File: src/rtl/pipe_pkg.sv
// pipe_pkg: shared fetch-path widths, constants and the fetch-queue entry type
package pipe_pkg;
  localparam int INSTR_W = 32;
  localparam int PC_W = 32;
  localparam logic [INSTR_W-1:0] NOP_INSTR = 32'h0;
  localparam logic [PC_W-1:0] PC_INC = 32'd4;
  typedef struct packed {
    logic [INSTR_W-1:0] instr;
    logic [PC_W-1:0] pc_add_4;
  } fetch_entry_t;
endpackage

File: src/rtl/pipe_fetch_unit_if.sv
// pipe_fetch_unit_if: instruction-memory request/response bus
//   req/addr : fetch request and address (master -> memory)
//   gnt      : request accepted this cycle (memory -> master)
//   rvalid/rdata : in-order response, one per granted request (memory -> master)
interface pipe_fetch_unit_if #(parameter int ADDR_W = 32);
  logic req;
  logic [ADDR_W-1:0] addr;
  logic gnt;
  logic rvalid;
  logic [pipe_pkg::INSTR_W-1:0] rdata;
  modport master (output req, addr, input gnt, rvalid, rdata);
  modport slave (input req, addr, output gnt, rvalid, rdata);
endinterface

File: src/rtl/fetch_queue.sv
// fetch_queue: parameterised synchronous FIFO, flush has priority over push/pop
//   push_i/data_i : enqueue (accepted when not full, or when popping the same cycle)
//   pop_i/data_o  : dequeue head (ignored when empty)
//   flush_i       : empty the queue
//   full_o/empty_o/count_o : occupancy status
module fetch_queue #(
  parameter int DEPTH = 2,
  parameter type T = logic,
  localparam int AW = $clog2(DEPTH)
) (
  input  logic clk_i,
  input  logic rst_n,
  input  logic push_i,
  input  logic pop_i,
  input  logic flush_i,
  input  T data_i,
  output T data_o,
  output logic full_o,
  output logic empty_o,
  output logic [AW:0] count_o
);
  T mem_q [DEPTH];
  logic [AW-1:0] wr_q, rd_q;
  logic [AW:0] cnt_q;
  logic do_push, do_pop;
  assign full_o = cnt_q == DEPTH[AW:0];
  assign empty_o = cnt_q == '0;
  assign count_o = cnt_q;
  assign data_o = mem_q[rd_q];
  always_comb begin
    do_pop = pop_i & ~empty_o;
    do_push = push_i & (~full_o | do_pop);
  end
  always_ff @(posedge clk_i or negedge rst_n)
    if (!rst_n) begin
      wr_q <= '0;
      rd_q <= '0;
      cnt_q <= '0;
    end else if (flush_i) begin
      wr_q <= '0;
      rd_q <= '0;
      cnt_q <= '0;
    end else begin
      if (do_push) wr_q <= wr_q + 1'b1;
      if (do_pop) rd_q <= rd_q + 1'b1;
      cnt_q <= cnt_q + {{AW{1'b0}}, do_push} - {{AW{1'b0}}, do_pop};
    end
  always_ff @(posedge clk_i)
    if (do_push & ~flush_i) mem_q[wr_q] <= data_i;
endmodule

File: src/rtl/pipe_fetch_unit.sv
// pipe_fetch_unit: IF front end - PC, variable-latency imem requests, in-order fetch queue to ID
//   clk_i, rst_n         : clock, asynchronous active-low reset
//   imem (master)        : req/addr out, gnt/rvalid/rdata in
//   redirect_i/_pc_i     : taken branch, squashes all younger work
//   id_valid_o/_instr_o/_pc_add_4_o, id_ready_i : head-of-queue handshake to ID
//   PIPE_FETCH_PERF_EN   : adds perf_fetch_cnt_o / perf_flush_cnt_o
module pipe_fetch_unit
  import pipe_pkg::*;
#(
  parameter int ADDR_W = 32,
  parameter logic [ADDR_W-1:0] RESET_PC = '0,
  parameter int DEPTH = 2
) (
  input  logic clk_i,
  input  logic rst_n,
  pipe_fetch_unit_if.master imem,
  input  logic redirect_i,
  input  logic [ADDR_W-1:0] redirect_pc_i,
  output logic id_valid_o,
  output logic [INSTR_W-1:0] id_instr_o,
  output logic [ADDR_W-1:0] id_pc_add_4_o,
  input  logic id_ready_i
`ifdef PIPE_FETCH_PERF_EN
  ,
  output logic [31:0] perf_fetch_cnt_o,
  output logic [31:0] perf_flush_cnt_o
`endif
);
  localparam int AW = $clog2(DEPTH);
  localparam logic [ADDR_W-1:0] INC = ADDR_W'(PC_INC);
  logic [ADDR_W-1:0] pc_q, pc_d, tag_head;
  logic [AW:0] drop_q, drop_d, occ, tag_cnt;
  logic issue, accept, dropping, pop, dq_full, dq_empty, tq_full, tq_empty;
  fetch_entry_t entry, head;
  // occupancy + in-flight (tag count; drop is zero whenever req can be high) reserves a slot per request
  assign imem.req = rst_n & ~redirect_i & ~dq_full & ~tq_full & (drop_q == '0)
                  & ({1'b0, occ} + {1'b0, tag_cnt} < DEPTH[AW+1:0]);
  assign imem.addr = pc_q;
  always_comb begin
    issue = imem.req & imem.gnt;
    dropping = imem.rvalid & (drop_q != '0);
    accept = imem.rvalid & ~dropping & ~redirect_i & ~tq_empty;
    pop = id_valid_o & id_ready_i & ~redirect_i;
    pc_d = redirect_i ? redirect_pc_i : issue ? pc_q + INC : pc_q;
    // on redirect every surviving in-flight request becomes a drop; a response this cycle is already gone
    drop_d = redirect_i ? drop_q + tag_cnt - {{AW{1'b0}}, imem.rvalid}
                        : drop_q - {{AW{1'b0}}, dropping};
    entry = '{instr: imem.rdata, pc_add_4: PC_W'(tag_head + INC)};
  end
  fetch_queue #(.DEPTH(DEPTH), .T(logic [ADDR_W-1:0])) u_tag_q (
    .clk_i, .rst_n,
    .push_i(issue), .pop_i(accept), .flush_i(redirect_i),
    .data_i(pc_q), .data_o(tag_head),
    .full_o(tq_full), .empty_o(tq_empty), .count_o(tag_cnt)
  );
  fetch_queue #(.DEPTH(DEPTH), .T(fetch_entry_t)) u_data_q (
    .clk_i, .rst_n,
    .push_i(accept), .pop_i(pop), .flush_i(redirect_i),
    .data_i(entry), .data_o(head),
    .full_o(dq_full), .empty_o(dq_empty), .count_o(occ)
  );
  assign id_valid_o = ~dq_empty;
  assign id_instr_o = dq_empty ? NOP_INSTR : head.instr;
  assign id_pc_add_4_o = dq_empty ? '0 : ADDR_W'(head.pc_add_4);
  always_ff @(posedge clk_i or negedge rst_n)
    if (!rst_n) begin
      pc_q <= RESET_PC;
      drop_q <= '0;
    end else begin
      pc_q <= pc_d;
      drop_q <= drop_d;
    end
`ifdef PIPE_FETCH_PERF_EN
  logic [31:0] fetch_cnt_q, flush_cnt_q;
  always_ff @(posedge clk_i or negedge rst_n)
    if (!rst_n) begin
      fetch_cnt_q <= '0;
      flush_cnt_q <= '0;
    end else begin
      fetch_cnt_q <= fetch_cnt_q + 32'(pop);
      flush_cnt_q <= flush_cnt_q + (redirect_i ? 32'(occ) + 32'(imem.rvalid) : 32'(dropping));
    end
  assign perf_fetch_cnt_o = fetch_cnt_q;
  assign perf_flush_cnt_o = flush_cnt_q;
`endif
endmodule

File: src/flat_wrapper.sv
// flat-port wrapper written by rule: the top's interface ports become plain ports
module pipe_fetch_unit_flat import pipe_pkg::*;
#(
  parameter int ADDR_W = 32,
  parameter logic [ADDR_W-1:0] RESET_PC = '0,
  parameter int DEPTH = 2
)
  (clk_i, rst_n, redirect_i, redirect_pc_i, id_valid_o, id_instr_o, id_pc_add_4_o, id_ready_i, imem_req, imem_addr, imem_gnt, imem_rvalid, imem_rdata);
  pipe_fetch_unit_if #(.ADDR_W(ADDR_W)) imem_i ();
  input  logic clk_i;
  input  logic rst_n;
  input  logic redirect_i;
  input  logic [ADDR_W-1:0] redirect_pc_i;
  output logic id_valid_o;
  output logic [INSTR_W-1:0] id_instr_o;
  output logic [ADDR_W-1:0] id_pc_add_4_o;
  input  logic id_ready_i;
  output wire logic [$bits(imem_i.req)-1:0] imem_req;
  output wire logic [$bits(imem_i.addr)-1:0] imem_addr;
  input wire logic [$bits(imem_i.gnt)-1:0] imem_gnt;
  input wire logic [$bits(imem_i.rvalid)-1:0] imem_rvalid;
  input wire logic [$bits(imem_i.rdata)-1:0] imem_rdata;
  assign imem_req = imem_i.req;
  assign imem_addr = imem_i.addr;
  assign imem_i.gnt = imem_gnt;
  assign imem_i.rvalid = imem_rvalid;
  assign imem_i.rdata = imem_rdata;
  pipe_fetch_unit #(.ADDR_W(ADDR_W), .RESET_PC(RESET_PC), .DEPTH(DEPTH)) u_core (.clk_i(clk_i), .rst_n(rst_n), .imem(imem_i), .redirect_i(redirect_i), .redirect_pc_i(redirect_pc_i), .id_valid_o(id_valid_o), .id_instr_o(id_instr_o), .id_pc_add_4_o(id_pc_add_4_o), .id_ready_i(id_ready_i));
endmodule
File: config.mk
export PLATFORM = asap7
export DESIGN_NAME = pipe_fetch_unit_flat
export DESIGN_NICKNAME = d
export VERILOG_FILES = /design/src/rtl/pipe_pkg.sv /design/src/rtl/pipe_fetch_unit_if.sv /design/src/rtl/fetch_queue.sv /design/src/rtl/pipe_fetch_unit.sv /design/src/flat_wrapper.sv
export SDC_FILE = /design/constraint.sdc
export NUM_CORES = 1
export LEC_CHECK = 0
export ABC_AREA = 0
export BUFFER_PORTS_ARGS = -buffer_cell BUFx2_ASAP7_75t_R
export CAP_MARGIN = 20
export CORE_AREA = 1 1 26.5 20.4
export CORNER = TC
export DETAILED_ROUTE_END_ITERATION = 12
export DIE_AREA = 0 0 27.5 21.4
export RECOVER_POWER = 50
export SKIP_CTS_REPAIR_TIMING = 1
export SLEW_MARGIN = 10
export SYNTH_ARGS = -nofsm -noshare
export SYNTH_HDL_FRONTEND = slang
export SYNTH_SLANG_ARGS = --single-unit
File: constraint.sdc
# times in ps, capacitances in fF
create_clock -name clk_i -period 480 [get_ports clk_i]
set_input_delay 24 -clock clk_i [delete_from_list [all_inputs] [get_ports clk_i]]
set_output_delay 24 -clock clk_i [all_outputs]
set_load 1 [all_outputs]
==> metrics, run 1 <==
clk root buf BUFx8; Worst Path Arrival 507 ps; clock share of power 0.203; Die Area 588.5 um^2; Nets 1714; Vias/cell 6.916; CTS H-tree depth 1; setup TNS 0 ps; Initial Util 0.3460; Switching Share 0.2986; share of layout cells above drive strength 1 0.4425; unique cell type count in the Yosys netlist 35; CP Launch Type flop; Setup CP Type reg2reg; logic gate share of total power 0.338; Die H 21.40 um; largest net degree at the start of global routing 67; CTS Buffer Depth 3; CTS Buf Count 15; CTS tree built; period utilisation layout 0.9194; CP max FO 48; Detailed Place HPWL 2607 um; IO buf count 167; CTS clock-pin slew for the worst setup and hold paths 17 ps; Rel. slew slack 0.3675; crit end category flop; Tightest Pin Transition 202.4 ps; status complete, no violations; num ports 168; P per Cell Area 10330 nW/um^2; Initial DRC Count 316; fin crit period 441.3 ps; WL per Instance 2.072 um; cell family with most CP delay simple AND/OR/NAND/NOR gates; Cells after Synth 1310; sequential power share 0.459; YS warnings 1; vias in the first global route 10700; Total Power 2.088 mW; Worst path slowest cell OR4x1; RD Place Congestion 0.5499; crit-path cells BUFx6f > AND2x2 > AO21x1 > OR2x2 > OR4x1 > OR4x1 > XOR2x2 > OA21x2; most frequent CP cell OR4x1; Setup Viol. Count Final 0; post-synthesis sequential area ratio 0.4262; syn avg cell area 0.1288 um^2; GR Overflow Total 0; worst hold path type in2reg; final-report max-slew violation count 0; Post-Synthesis Cell Area 168.7 um^2; Clock Latency Late Sink 84 ps; Yosys reg bits 234; placeable core area 487.6 um^2; Routed WL 3792 um; Final Hold Fails 0; worst path required time 546 ps; Max Fclk 2266 MHz; site row count 71; maxcap violations 0; DR pass1 iterations 4; WP buf/inv 1; Leakage 184.3 nW; internal power 1.464 mW; Final ANT Viol Nets 0; # DRC 0; Final Skew 8.762 ps; RSZ-0062 raised after global routing false; All-Layer GR Usage 0.07321; Clock Sink Count 234; crit-path max cell delay 76 ps; first-pass GRT wire length 5671 um; Max VDD drop 3241 uV; routed vias 12660; Sw Pwr 623.4 uW; ANT cells 0; Die W 27.50 um; Area Overhead vs Synth 19.77%
-- layer usage --
| layer | wire length, um | global-route usage | vias to the layer above |
|---|---|---|---|
| M7 | 0 | 0 | - |
| M3 | 1758 | 0.1393 | 560 |
| M5 | 151 | 0.01681 | 0 |
| M2 | 1615 | 0.1827 | 6927 |
| M6 | 0 | 0 | 0 |
| M1 | - | - | 5014 |
| M4 | 266 | 0.01872 | 155 |
-- cells by family after synthesis --
kind of cell | share of synthesized area
compound gates | 0.2435
xor+xnor | 0.02757
buf+inv | 0.06974
flops | 0.4262
other cells | 0.0002593
simple gates | 0.2327
-- power by group through the flow --
stage / Combinational (mW) / Sequential, mW / Clock, mW
2_1_floorplan: 0.572 / 0.960 / 0
3_3_place_gp: 0.642 / 0.977 / 0
3_5_place_dp: 0.646 / 0.977 / 0
4_1_cts: 0.649 / 0.960 / 0.432
5_1_grt: 0.744 / 0.969 / 0.448
6_report: 0.706 / 0.958 / 0.424
-- cells in the mapped netlist --
cell type / n / area share
AND3x1: 11 / 0.0057
AOI211x1: 1 / 0.0010
AO32x1: 18 / 0.012
NOR2x1: 57 / 0.030
OR3x2: 1 / 0.00060
BUFx2: 83 / 0.036
OAI22x1: 9 / 0.0078
OA211x2: 74 / 0.051
DFFASRHQNx1: 42 / 0.094
OR5x1: 2 / 0.0014
INVx2: 1 / 0.00035
NAND2x1: 172 / 0.089
AO21x1: 152 / 0.079
AO221x1: 7 / 0.0060
TIEHIx1: 1 / 0.00026
NAND3x1: 1 / 0.00095
AO21x2: 1 / 0.00060
OA21x2: 113 / 0.068
OR3x1: 45 / 0.023
DFFHQNx1: 192 / 0.33
OR2x2: 36 / 0.019
BUFx3: 4 / 0.0021
AOI21x1: 13 / 0.0090
OR4x2: 1 / 0.00069
BUFx6f: 1 / 0.00086
OAI21x1: 7 / 0.0048
NOR3x1: 3 / 0.0029
AND2x2: 85 / 0.044
XOR2x2: 15 / 0.014
OR4x1: 20 / 0.012
AO222x2: 1 / 0.0010
XNOR2x2: 14 / 0.013
AO22x1: 3 / 0.0023
INVx1: 118 / 0.031
AND4x1: 6 / 0.0036
-- cells in the final DEF (no fill, tap or decap), drive strengths merged, types with 36 or more instances in the layout --
cell type and instances:
OR2 36, AO21 153, DFFASRHQN 42, AND2 85, DFFHQN 192, BUF 383
OA211 74, OA21 113, NAND2 172, OR3 46, INV 124, TIEHI 42
NOR2 57
-- flip-flops by register name, summed over array words and instances, names as in the netlist --
signal / cells
u_core.u_tag_q.wr_q: 1
u_core.u_tag_q.count_o: 2
u_core.u_tag_q.rd_q: 1
u_core.u_tag_q.mem_q: 64
u_core.u_data_q.mem_q: 128
u_core.u_data_q.count_o: 2
u_core.u_data_q.wr_q: 1
u_core.u_data_q.rd_q: 1
u_core.drop_q: 2
u_core.imem.addr: 32
-- stage by stage --
stage	cell area, um^2	hold WS [ps]	std cells	util	setup WS [ps]
after floorplan	170.5	2.837	1351	-	104.9
after global routing	202.1	0.7061	1830	0.4144	27.52
after global placement	183.9	49.03	1630	0.3771	50.05
after detailed placement	183.9	48.42	1630	0.3771	48.13
final	202.1	2.125	1830	0.4144	38.68
after CTS	189.4	-44.22	1655	0.3885	46.42
-- final timing paths --
kind	startpoint	end	slack, ps	cells after the start
worst min-delay path	id_ready_i	u_core.u_data_q.rd_q	2	4
worst max register to register	u_core.u_tag_q.rd_q	u_core.u_data_q.mem_q[0][31]	39	8
worst min register to register	u_core.u_data_q.mem_q[1][23]	u_core.u_data_q.mem_q[1][23]	53	1
max in group asynchronous	rst_n	u_core.imem.addr[24]	415	3
worst max-delay path	u_core.u_tag_q.rd_q	u_core.u_data_q.mem_q[0][31]	39	8
min in group asynchronous	rst_n	u_core.imem.addr[14]	12	3
-- worst register-to-register path, stage by stage (launching register included) --
cell	delay (ps)
DFFASRHQNx1	69
BUFx6f	39
AND2x2	41
AO21x1	35
OR2x2	36
OR4x1	76
OR4x1	68
XOR2x2	41
OA21x2	21
-- final cells by class --
class,count,area (um^2)
tie,42,1.837
clock buffer,19,4.811
clock inverter,6,0.7144
fill,2455,285.5
tap,178,5.190
timing repair buffer,364,27.40
sequential,234,71.91
multi-input combinational,868,84.99
inverter,119,5.220
(Power assumes the default switching activity.)
==> inputs of run 2 (changes only) <==
Settings changed: ABC_AREA 0 to 1, CORE_AREA 1 1 26.5 20.4 to 1 1 27.6 21.2, DIE_AREA 0 0 27.5 21.4 to 0 0 28.6 22.2, GPL_ROUTABILITY_DRIVEN from default to 0, PLACE_DENSITY from default to 0.59.
==> run 2 against run 1 <==
- utilization decreased by 1.1 points
- sequential cell count unchanged
- clock power increased by 5.9%
- clock-buffer cell count increased by 2
- global-route usage about the same
- critical path type is now reg2out
- largest power group unchanged
==> metrics, run 2 <==
status complete, no violations; M4 GRT Util 0.02063 (+0.001913); CTS Buf Count 15 (unchanged); Yosys reg bits 234 (unchanged); Die H 22.20 um (+3.7%); worst path required time 456 ps (-90 ps); period utilisation layout 0.8913 (-0.02811); largest net degree at the start of global routing 66 (-1.5%); Vias/cell 6.433 (-7.0%); Initial DRC Count 223 (-29%); site row count 74 (+4.2%); Final Hold Fails 0 (unchanged); Post-Route Utilization 0.4036 (-0.01081); Clock Latency Late Sink 82 ps (-2 ps); Worst Path Arrival 404 ps (-104 ps); commonest register cell after synthesis DFFHQNx1; final instance area 214.3 um^2 (+6.0%); setup TNS 0 ps (unchanged); clk root buf BUFx8; crit-path max cell delay 79 ps (+3 ps); IO buf count 167 (unchanged); CTS Buffer Depth 3 (unchanged); first-pass GRT wire length 6083 um (+7.3%); CP endpoint id_instr_o[6]; WP buf/inv 4 (+3); WL per Instance 1.977 um (-4.6%); YS warnings 1 (unchanged); Routed WL 3953 um (+4.2%); Max VDD drop 3154 uV (-2.7%); maxcap violations 0 (unchanged); max reg flops 128 (unchanged); CP Launch Type flop; fin crit period 427.8 ps (-13.49 ps); FF-to-FF End u_core.u_data_q.mem_q[0][29]; pre-CTS WS 81.07 ps (+32.95 ps); unique cell type count in the Yosys netlist 36 (+2.9%); vias in the first global route 11420 (+6.8%); setup ws final 52.17 ps (+13.49 ps); Crit path depth 7 (-1); final-report max-slew violation count 0 (unchanged); Detailed Place HPWL 2857 um (+9.6%); syn avg cell area 0.1225 um^2 (-4.9%); Die W 28.60 um (+4.0%); Max Fclk 2337 MHz (+3.2%); cell family with most CP delay buffers and inverters; count leader, synth NOR2x1; commonest non-fill, non-tap cell in the layout BUFx2; crit-path cells AND2x2 > BUFx3 > INVx1 > BUFx3 > OA21x2 > OA21x2 > BUFx2; Worst path slowest cell DFFASRHQNx1; num ports 168 (unchanged); M3 Use GR 0.1320 (-0.007233); commonest cells in the netlist NOR2x1, INVx1, DFFHQNx1, AO21x1, NAND2x1; Final Skew 6.632 ps (-2.130 ps); worst hold path type in2reg; Placed Cells 1840 (+13%); Initial Util 0.3468 (+0.0007797); Nets 1876 (+9.5%); Setup CP Type reg2out; Reg2Reg Depth 8 (unchanged); post-synthesis sequential area ratio 0.3906 (-0.03562); most frequent cells in the layout BUFx2, NOR2x1, INVx1; # DRC 0 (unchanged); Rel. slew slack 0.05793 (-0.3096); CP max FO 38 (-21%); RR Startpoint u_core.u_tag_q.count_o[0]; Area Overhead vs Synth 16.39%; Clock Sink Count 234 (unchanged); Post-Synthesis Cell Area 184.1 um^2 (+9.1%); fin cells 2000 (+9.3%); routed vias 12870 (+1.7%); Most Crowded Layer GR M2; share of layout cells above drive strength 1 0.3159 (-0.1266); crit path launch u_core.u_data_q.count_o[0]; GR Overflow Total 0 (unchanged); All-Layer GR Usage 0.07349 (+0.0002737); cell type with the largest total area after synthesis DFFHQNx1; DR pass1 iterations 4 (unchanged); Tightest Pin Transition 301.5 ps (+99.06 ps); Die Area 634.9 um^2 (+7.9%); Setup Viol. Count Final 0 (unchanged); P per Cell Area 9718 nW/um^2 (-6.0%); Area after DPL 198.8 um^2 (+8.1%); CTS tree built; Final ANT Viol Nets 0 (unchanged); crit end category output pin; r2r setup slk 58 ps (+20 ps); CTS H-tree depth 1 (unchanged); Leakage 186.0 nW (+0.92%); synth top area cells DFFHQNx1, NOR2x1, DFFASRHQNx1, AO21x1, NAND2x1; placeable core area 530.8 um^2 (+8.9%); ANT cells 0 (unchanged); CTS clock-pin slew for the worst setup and hold paths 17 ps (about the same); Cells after Synth 1503 (+15%); Synth top area share 0.3041 (-0.02773); RSZ-0062 raised after global routing false; asr flop ratio synth 0.1795 (unchanged); Top reg by flops u_core.u_data_q.mem_q; M2 Use GR 0.1964 (+0.01366)
[run 2: changes by cell type after synthesis, moves of 43 or more]
cell     delta
AOI21x1    +51
OA211x2    -73
NOR2x1    +163
NAND2x1    -43
INVx1      +97
OAI21x1    +81
[run 2: cell families (layout without fill, tap and decap cells)]
logic type	after synthesis	in the layout	share of synthesized area
AO/OA/AOI/OAI	445	445	0.2460
XOR/XNOR	27	27	0.02360
other	1	42	0.0002376
AND/OR/NAND/NOR	495	495	0.2476
buffers and inverters	301	571	0.09195
flip-flops	234	234	0.3906
[run 2: cell type report]
class	count	area, um^2
tie	42	1.837
timing repair buffer	324	23.97
inverter	222	9.929
multi-input combinational	967	95.03
clock inverter	4	0.8456
sequential	234	71.91
clock buffer	21	5.307
fill	2748	316.6
tap	186	5.424
[run 2: worst min path at each step]
stage	from	end	slack (ps)	depth (start not counted)
3_3_place_gp	redirect_pc_i[1]	u_core.imem.addr[1]	48	2
5_1_grt	imem_rdata[8]	u_core.u_data_q.mem_q[0][40]	0.3	5
3_5_place_dp	redirect_pc_i[1]	u_core.imem.addr[1]	48	2
4_1_cts	redirect_pc_i[1]	u_core.imem.addr[1]	-43	2
2_1_floorplan	rst_n	u_core.drop_q[0]	3	0
6_report	imem_rdata[20]	u_core.u_data_q.mem_q[1][52]	2	5
[run 2: stage by stage]
step | total power, mW | hold WS [ps]
2_1_floorplan | 1.536 | 2.837
3_3_place_gp | 1.629 | 48.01
3_5_place_dp | 1.634 | 48.00
4_1_cts | 2.077 | -43.31
5_1_grt | 2.157 | 0.2536
6_report | 2.082 | 1.707
[run 2: power by group]
part           internal (mW)  total [mW]  switching, mW
clock network          0.236       0.449          0.213
logic                  0.315       0.692          0.377
registers              0.838       0.941          0.103
total                   1.39        2.08          0.693
[run 2: metal layers]
layer	vias to the layer above	wire [um]
M3	505	1691
M5	0	94
M1	5295	-
M7	-	0
M2	6962	1878
M6	0	0
M4	104	289
[run 2: tightest hold or removal path, cell delays in order]
cell and delay [ps]:
BUFx2 15, BUFx2 17, INVx1 11, NOR2x1 12, AO21x1 18
